<file path="src/rtl/pipe_ctrl.sv">
// pipe_ctrl: in-order pipeline controller. Tracks NSTAGE post-issue stages,
// derives per-stage enables from hold requests, selects forwarding sources,
// interlocks on late results, blocks issue after redirects and keeps
// retire/stall performance counters.
module pipe_ctrl #(
    parameter int NSTAGE     = 4,
    parameter int REGW       = 5,
    parameter int LATE_STAGE = 2,
    parameter int REDIR_LAT  = 1,
    parameter int CNT_W      = 64,
    localparam int FW        = $clog2(NSTAGE + 1)
) (
    input  logic              clk,
    input  logic              reset,
    input  logic              in_valid,
    output logic              in_ready,
    input  logic [REGW-1:0]   in_rs1,
    input  logic [REGW-1:0]   in_rs2,
    input  logic [REGW-1:0]   in_rd,
    input  logic              in_wen,
    input  logic              in_late,
    input  logic [NSTAGE-1:0] hold,
    input  logic              redirect,
    output logic [NSTAGE-1:0] stage_valid,
    output logic [NSTAGE-1:0] stage_en,
    output logic [FW-1:0]     fwd_a,
    output logic [FW-1:0]     fwd_b,
    output logic              retire,
    output logic [CNT_W-1:0]  retire_cnt,
    output logic [CNT_W-1:0]  stall_cnt
);

    localparam int RCW = (REDIR_LAT > 0) ? $clog2(REDIR_LAT + 1) : 1;

    // Per-stage tracking state
    logic [NSTAGE-1:0] valid_q, valid_d;
    logic [NSTAGE-1:0] wen_q,   wen_d;
    logic [NSTAGE-1:0] late_q,  late_d;
    logic [REGW-1:0]   rd_q [NSTAGE];
    logic [REGW-1:0]   rd_d [NSTAGE];

    logic [RCW-1:0]    redir_cnt_q, redir_cnt_d;
    logic [CNT_W-1:0]  retire_cnt_q, retire_cnt_d;
    logic [CNT_W-1:0]  stall_cnt_q, stall_cnt_d;

    logic [NSTAGE-1:0] freeze;
    logic              interlock;
    logic              issue;

    // Freeze propagates from a held stage back to every lower-index stage
    always_comb begin
        logic acc;
        acc = 1'b0;
        for (int unsigned i = 0; i < NSTAGE; i++) begin
            acc = acc | hold[NSTAGE-1-i];
            freeze[NSTAGE-1-i] = acc;
        end
    end

    // Forwarding select and late-result interlock; scanning from the highest
    // stage down leaves the youngest (smallest index) match in the output
    always_comb begin
        fwd_a     = '0;
        fwd_b     = '0;
        interlock = 1'b0;
        for (int unsigned i = 0; i < NSTAGE; i++) begin
            int j;
            j = NSTAGE - 1 - int'(i);
            if ((in_rs1 != '0) && valid_q[j] && wen_q[j] && (rd_q[j] == in_rs1)) begin
                fwd_a = FW'(j + 1);
                if (late_q[j] && (j < LATE_STAGE)) interlock = 1'b1;
            end
            if ((in_rs2 != '0) && valid_q[j] && wen_q[j] && (rd_q[j] == in_rs2)) begin
                fwd_b = FW'(j + 1);
                if (late_q[j] && (j < LATE_STAGE)) interlock = 1'b1;
            end
        end
    end

    assign in_ready = !freeze[0] && !interlock && !redirect && (redir_cnt_q == '0);
    assign issue    = in_valid && in_ready;

    // Stage advance: enabled stages take the previous stage or a bubble
    always_comb begin
        valid_d = valid_q;
        wen_d   = wen_q;
        late_d  = late_q;
        rd_d    = rd_q;
        if (!freeze[0]) begin
            valid_d[0] = issue;
            wen_d[0]   = issue && in_wen;
            late_d[0]  = issue && in_late;
            rd_d[0]    = issue ? in_rd : '0;
        end
        for (int unsigned k = 1; k < NSTAGE; k++) begin
            if (!freeze[k]) begin
                if (!freeze[k-1]) begin
                    valid_d[k] = valid_q[k-1];
                    wen_d[k]   = wen_q[k-1];
                    late_d[k]  = late_q[k-1];
                    rd_d[k]    = rd_q[k-1];
                end else begin
                    valid_d[k] = 1'b0;
                    wen_d[k]   = 1'b0;
                    late_d[k]  = 1'b0;
                    rd_d[k]    = '0;
                end
            end
        end
    end

    // Redirect blocks issue for REDIR_LAT further cycles; ignored while stage 0 is frozen
    always_comb begin
        redir_cnt_d = redir_cnt_q;
        if (redirect && !freeze[0]) begin
            redir_cnt_d = RCW'(REDIR_LAT);
        end else if (redir_cnt_q != '0) begin
            redir_cnt_d = redir_cnt_q - RCW'(1);
        end
    end

    // Performance counters, wrapping naturally at CNT_W bits
    always_comb begin
        retire_cnt_d = retire_cnt_q + CNT_W'(retire);
        stall_cnt_d  = stall_cnt_q + CNT_W'(in_valid && !in_ready);
    end

    // State registers with synchronous reset
    always_ff @(posedge clk) begin
        if (reset) begin
            valid_q      <= '0;
            wen_q        <= '0;
            late_q       <= '0;
            for (int unsigned k = 0; k < NSTAGE; k++) rd_q[k] <= '0;
            redir_cnt_q  <= '0;
            retire_cnt_q <= '0;
            stall_cnt_q  <= '0;
        end else begin
            valid_q      <= valid_d;
            wen_q        <= wen_d;
            late_q       <= late_d;
            rd_q         <= rd_d;
            redir_cnt_q  <= redir_cnt_d;
            retire_cnt_q <= retire_cnt_d;
            stall_cnt_q  <= stall_cnt_d;
        end
    end

    assign stage_valid = valid_q;
    assign stage_en    = ~freeze;
    assign retire      = valid_q[NSTAGE-1] && !freeze[NSTAGE-1];
    assign retire_cnt  = retire_cnt_q;
    assign stall_cnt   = stall_cnt_q;

endmodule

</file>
<file path="config.mk">
export PLATFORM = ihp-sg13g2
export DESIGN_NAME = pipe_ctrl
export DESIGN_NICKNAME = d
export VERILOG_FILES = /design/src/rtl/pipe_ctrl.sv
export SDC_FILE = /design/constraint.sdc
export NUM_CORES = 1
export LEC_CHECK = 0
export ABC_AREA = 1
export ABC_CLOCK_PERIOD_IN_PS = 2550
export CAP_MARGIN = 20
export CORE_ASPECT_RATIO = 1.4
export CORE_UTILIZATION = 40
export CTS_BUF_LIST = sg13g2_buf_8 sg13g2_buf_16
export DETAILED_ROUTE_END_ITERATION = 10
export DONT_BUFFER_PORTS = 1
export SYNTH_ARGS = -nofsm -noshare
export SYNTH_HDL_FRONTEND = slang
export SYNTH_SLANG_ARGS = --single-unit
</file>
<file path="constraint.sdc">
create_clock -name clk -period 2.55 [get_ports clk]
set_clock_uncertainty 0.1 [all_clocks]
set_input_delay 0.1275 -clock clk [delete_from_list [all_inputs] [get_ports clk]]
set_output_delay 0.1275 -clock clk [all_outputs]
set_load 0.1 [all_outputs]
</file>
==> qor.yml, run 1 <==
outcome: "finished, violations left"
violations: "fanout limit"
nWellTaps: 0
grt_pass1_vias: 8355
relSlewSlack_pct: 76.9
post-dp-hpwl_um: 27300
metal2_usage_pct: 23.9
final_common_cell: "buf_1"
p_clk_share_pct: 43.6
seq_power_share_pct: 54.2
grt_start_max_net_pins: 77
pre_cts_ws_ns: -0.0291
power.net_switching_mw: 0.961
busiest_layer: "Metal2"
dr_wl_metal3_um: 15700
holdPathStages: 6
via_count: 8520
rsz0062_at_grt: "yes"
cts_max_level: 5
dieArea_um2: 54700
place_inst: 1365
leakagePower_nw: 1180
drc: 0
cap_violations: 0
wl_metal2_um: 20700
cts_tree: "built"
final_util_pct: 55.3
reg2regPathDepth: 18
final_cell_mix: "204 x buf_1, 159 x inv_1, 159 x tiehi, 146 x dfrbpq_1, 139 x nor2_1"
seq_area_um2: 7810
worst_slew_pin_slew_ns: 0.580
drt_iter0_markers: 546
drv_fanout: 1
grt_pass1_wl_um: 57700
p_int_mw: 5.29
die_y_um: 270
ys_seq_area_share_pct: 49.4
netlist_area_um2: 15800
yosysWarnings: 1
area_delta_synth_final_pct: 35.6
metal4_usage_pct: 0.432
clockBufferDepth: 3
metal4_length_um: 1610
critPathKind: "in -> reg"
p_comb_share_pct: 2.2
slew_violations: 0
core_um2: 38600
cp.arrival_ns: 2.62
critPathRequiredTime_ns: 2.69
finalSetupViolCount: 0
io_pins: 169
place_congestion: 0.526
routed_wl_um: 38000
fmax_ghz: 0.403
power_mw: 6.25
drive_gt1_share_pct: 9.77
p_per_area_nw_per_um2: 292
synthCells: 1094
clock_latency_ns: 0.37
n_fill_cell: 2223
hold_viol: 0
grt_usage_pct: 9.15
power_switching_share_pct: 15.4
hp-class: "in -> reg"
nets: 1601
rows: 61
via_per_inst: 5.40
clk_pin_slew_ns: 0.03
r2r-start: "retire_cnt[0]"
antenna_found_initial: 0
root_buffer: "buf_8"
drt_first_pass_iters: 4
diodes: 0
synth.distinct_cells: 36
cts.sinks: 159
multi_input_area_um2: 6820
layout.cells.non_filler: 1577
worstSetupStartpoint: "hold[3]"
io_buffers: 0
start_kind: "input port"
place_area_um2: 17600
gr-usage-metal3_pct: 13.5
peakVddDrop_mv: 8.02
wl_per_cell_um: 24.1
grt-ovfl-total: 0
hp-start: "in_valid"
detail-route-antenna-nets: 0
crit_path_max_fanout: 10
worst_slack_ns: 0.0703
avgSynthCellArea_um2: 14.4
end_kind: "flop"
final_area_um2: 21400
period_share_pct: 97.2
fin_crit_ns: 2.48
die_x_um: 203
ys_ff_latch: 159
start_util_pct: 40.8
numCtsBuffers: 49
## synth_stat cells
master | number | area share (%)
nand4_1 | 21 | 1.5
buf_2 | 5 | 0.29
a22oi_1 | 27 | 1.9
nor4_1 | 11 | 0.76
and3_1 | 6 | 0.48
nand2b_2 | 1 | 0.092
inv_1 | 160 | 5.5
dfrbpq_1 | 159 | 49
nor2_2 | 8 | 0.55
inv_8 | 2 | 0.23
a21oi_1 | 73 | 4.2
nor2b_2 | 4 | 0.32
nand2_1 | 145 | 6.7
nor4_2 | 1 | 0.14
nor3_1 | 102 | 5.9
buf_8 | 1 | 0.15
a221oi_1 | 3 | 0.28
inv_4 | 2 | 0.14
xnor2_1 | 35 | 3.2
and4_1 | 1 | 0.092
buf_16 | 1 | 0.29
a21o_1 | 1 | 0.081
inv_2 | 2 | 0.092
nor3_2 | 15 | 1.6
nand2_2 | 8 | 0.55
o21ai_1 | 38 | 2.2
nor2_1 | 150 | 6.9
nand3b_1 | 3 | 0.24
buf_1 | 21 | 0.97
nand3_1 | 42 | 2.4
nor2b_1 | 20 | 1.2
and2_1 | 8 | 0.46
nand2b_1 | 7 | 0.40
xor2_1 | 3 | 0.28
buf_4 | 7 | 0.64
tiehi | 1 | 0.046
## worst paths after layout
check	to	slack, ns
worst max-delay path	retire_cnt[53]	0.07
worst min-delay path	stall_cnt[12]	0.07
worst max register to register	retire_cnt[53]	0.11
worst min register to register	stall_cnt[43]	0.22
## through the flow
step | TNS (ns) | hold slack [ns]
3_5_place_dp | -0.0434 | 0.122
4_1_cts | 0 | 0.0405
2_1_floorplan | 0 | 0.123
6_report | 0 | 0.0738
3_3_place_gp | 0 | 0.126
5_1_grt | -1.59 | 0.0616
## area by class of cell
cell class | count | area share [%]
clock buffers | 49 | 7.04
clock inverters | 3 | 0.0764
inverters | 166 | 4.48
multi-input cells | 733 | 31.9
flip-flops and latches | 159 | 36.5
tie cells | 159 | 5.40
repair buffers | 308 | 14.6
## critical path: stages
cell	delay (ns)
dlygate4sd3_1	0.43
inv_8	0.03
nand3_1	0.13
nor2b_2	0.09
nand2_2	0.07
nor2b_2	0.08
nand2_2	0.07
nor2b_2	0.08
nand2_2	0.10
nor3_2	0.15
nand4_1	0.19
buf_2	0.13
nor4_2	0.20
nand2_2	0.13
inv_4	0.05
nand3_1	0.13
nor3_2	0.14
nand3_1	0.11
o21ai_1	0.13
a21oi_1	0.05
## power by group through the flow
stage          registers [mW]  clock network, mW  logic, mW
2_1_floorplan            3.42                  0      0.105
3_3_place_gp             3.41                  0      0.101
3_5_place_dp             3.41                  0      0.102
4_1_cts                  3.38               2.77      0.128
5_1_grt                  3.38               2.89      0.155
6_report                 3.39               2.72      0.139
## flip-flops by register name (all words and copies together) (netlist names)
name	cells
retire_cnt	64
late_q	2
redir_cnt_q	1
stall_cnt	64
rd_q	20
wen_q	4
stage_valid	4
## per-layer routing
metal / vias up / share of wire (%)
Metal5: - / 0
Metal4: 0 / 4.2
Metal3: 209 / 41
Metal2: 3797 / 54
Metal1: 4514 / -
## timing repair
item	4_1_cts	5_1_grt
endpoints found under the setup margin	5	65
pin swaps	1	31
hold endpoints to repair	110	6
resized for setup	2	57
setup buffers	1	60
hold buffers	97	1
## cells by family after synthesis
group	share of synthesized area [%]
XOR/XNOR	3.50
AO/OA/AOI/OAI	8.60
other	0.0460
flip-flops	49.4
buffers and inverters	8.32
AND/OR/NAND/NOR	30.1
(Power assumes the default switching activity.)
==> inputs of run 2 (changes only) <==
ABC_CLOCK_PERIOD_IN_PS = 2500   (was 2550)
clock period = 2.5 ns   (was 2.55 ns; I/O delays follow)
==> qor.yml, run 2 (synthesis results as in run 1) <==
period_share_pct: 99.1
clk_pin_slew_ns: 0.03
hold_viol: 4
core_um2: 38600
io_pins: 169
cts_tree: "built"
grt_start_max_net_pins: 111
diodes: 0
fin_crit_ns: 2.48
area_delta_synth_final_pct: 36.1
post-dp-hpwl_um: 27000
power_mw: 6.36
worstSetupStartpoint: "stage_valid[3]"
io_buffers: 0
root_buffer: "buf_8"
metal4_length_um: 1600
critPathKind: "reg -> reg"
clockBufferDepth: 3
rows: 61
wl_metal2_um: 20600
final_cell_mix: "209 x buf_1, 159 x tiehi, 158 x inv_1, 144 x dfrbpq_1"
r2r-start: "stage_valid[3]"
worst_slack_ns: 0.0227
wl_per_cell_um: 23.5
violations: "hold timing, fanout limit"
outcome: "finished, violations left"
fmax_ghz: 0.404
via_count: 8597
die_y_um: 270
nets: 1607
rsz0062_at_grt: "yes"
drv_fanout: 2
detail-route-antenna-nets: 0
numCtsBuffers: 49
metal2_usage_pct: 24.0
n_fill_cell: 2200
dieArea_um2: 54700
slew_violations: 0
grt_pass1_vias: 8349
routed_wl_um: 37200
r2r_slack_ns: 0.02
drc: 0
start_util_pct: 40.8
hp-class: "in -> reg"
drt_iter0_markers: 541
grt_usage_pct: 8.93
start_kind: "flop"
place_congestion: 0.541
metal4_usage_pct: 0.310
finalSetupViolCount: 0
crit_path_max_fanout: 4
clock_latency_ns: 0.38
drive_gt1_share_pct: 10.5
end_kind: "flop"
cp.arrival_ns: 2.63
r2r_end: "retire_cnt[43]"
crit_end: "retire_cnt[43]"
die_x_um: 203
relSlewSlack_pct: 67.5
reg2regPathDepth: 19
final_common_cell: "buf_1"
critPathRequiredTime_ns: 2.65
dr_wl_metal3_um: 15000
nWellTaps: 0
busiest_layer: "Metal2"
p_per_area_nw_per_um2: 296
grt-ovfl-total: 0
peakVddDrop_mv: 5.25
worst_slew_pin_slew_ns: 0.816
grt_pass1_wl_um: 56500
gr-usage-metal3_pct: 12.7
final_util_pct: 55.5
cts.sinks: 159
hold_slack_ns: -0.0339
leakagePower_nw: 1180
cts_max_level: 5
cap_violations: 0
drt_first_pass_iters: 4
pre_cts_ws_ns: -0.0774
antenna_found_initial: 0
via_per_inst: 5.43
[run 2: per-layer routing]
metal / vias to the layer above / share of wire, %
Metal5: - / 0.011
Metal3: 220 / 40
Metal2: 3854 / 55
Metal4: 2 / 4.3
Metal1: 4521 / -
[run 2: how the worst min path moves through the flow]
stage / from / to / slack (ns) / cells after the start
after floorplan: redirect / redir_cnt_q / 0.12 / 1
after global placement: redirect / redir_cnt_q / 0.13 / 1
after detailed placement: redirect / redir_cnt_q / 0.12 / 1
after CTS: reset / retire_cnt[41] / -0.27 / 1
after global routing: reset / retire_cnt[23] / 0.08 / 2
final: reset / retire_cnt[11] / -0.03 / 3
[run 2: what timing repair did]
action	CTS	global route
setup buffers	5	58
hold buffers	94	2
pin swaps	2	35
hold endpoints to repair	110	32
setup endpoints to repair	6	80
resized for setup	0	70
[run 2: power by group]
| part | switching [mW] | internal, mW | total (mW) |
|---|---|---|---|
| registers | 0.00163 | 3.45 | 3.45 |
| clock network | 0.866 | 1.90 | 2.77 |
| logic | 0.0975 | 0.0378 | 0.136 |
| total | 0.965 | 5.39 | 6.36 |
[run 2: layout make-up]
cell class | count | area [um2] | share of cell area, %
Clock buffer | 49 | 1500 | 7.01
Multi-Input combinational cell | 733 | 6840 | 31.9
Inverter | 166 | 956 | 4.46
Clock inverter | 3 | 16.3 | 0.0761
Sequential cell | 159 | 7820 | 36.4
Tie cell | 159 | 1150 | 5.38
Timing Repair Buffer | 314 | 3170 | 14.8
[run 2: critical path, stage by stage (launching register included)]
cell and delay, ns:
dfrbpq_2 0.18, nand3_1 0.11, nor2b_2 0.09, nand2_2 0.07
nor2b_2 0.08, nand2_2 0.07, nor2b_2 0.08, nand2_2 0.08
buf_1 0.09, nor3_2 0.11, nand4_1 0.15, buf_4 0.11
nor3_2 0.12, nand4_1 0.14, buf_2 0.12, buf_1 0.07
inv_1 0.05, a21oi_1 0.08, nor3_2 0.08, dlygate4sd3_1 0.38
[run 2: per-stage QoR]
stage | setup TNS [ns] | instance area [um2] | cells
floorplan | 0 | 16900 | 1252
global placement | -0.00234 | 17700 | 1375
detailed placement | -0.150 | 17700 | 1375
CTS | -0.00807 | 20800 | 1526
global route | -2.09 | 21500 | 1583
finish | 0 | 21500 | 1583
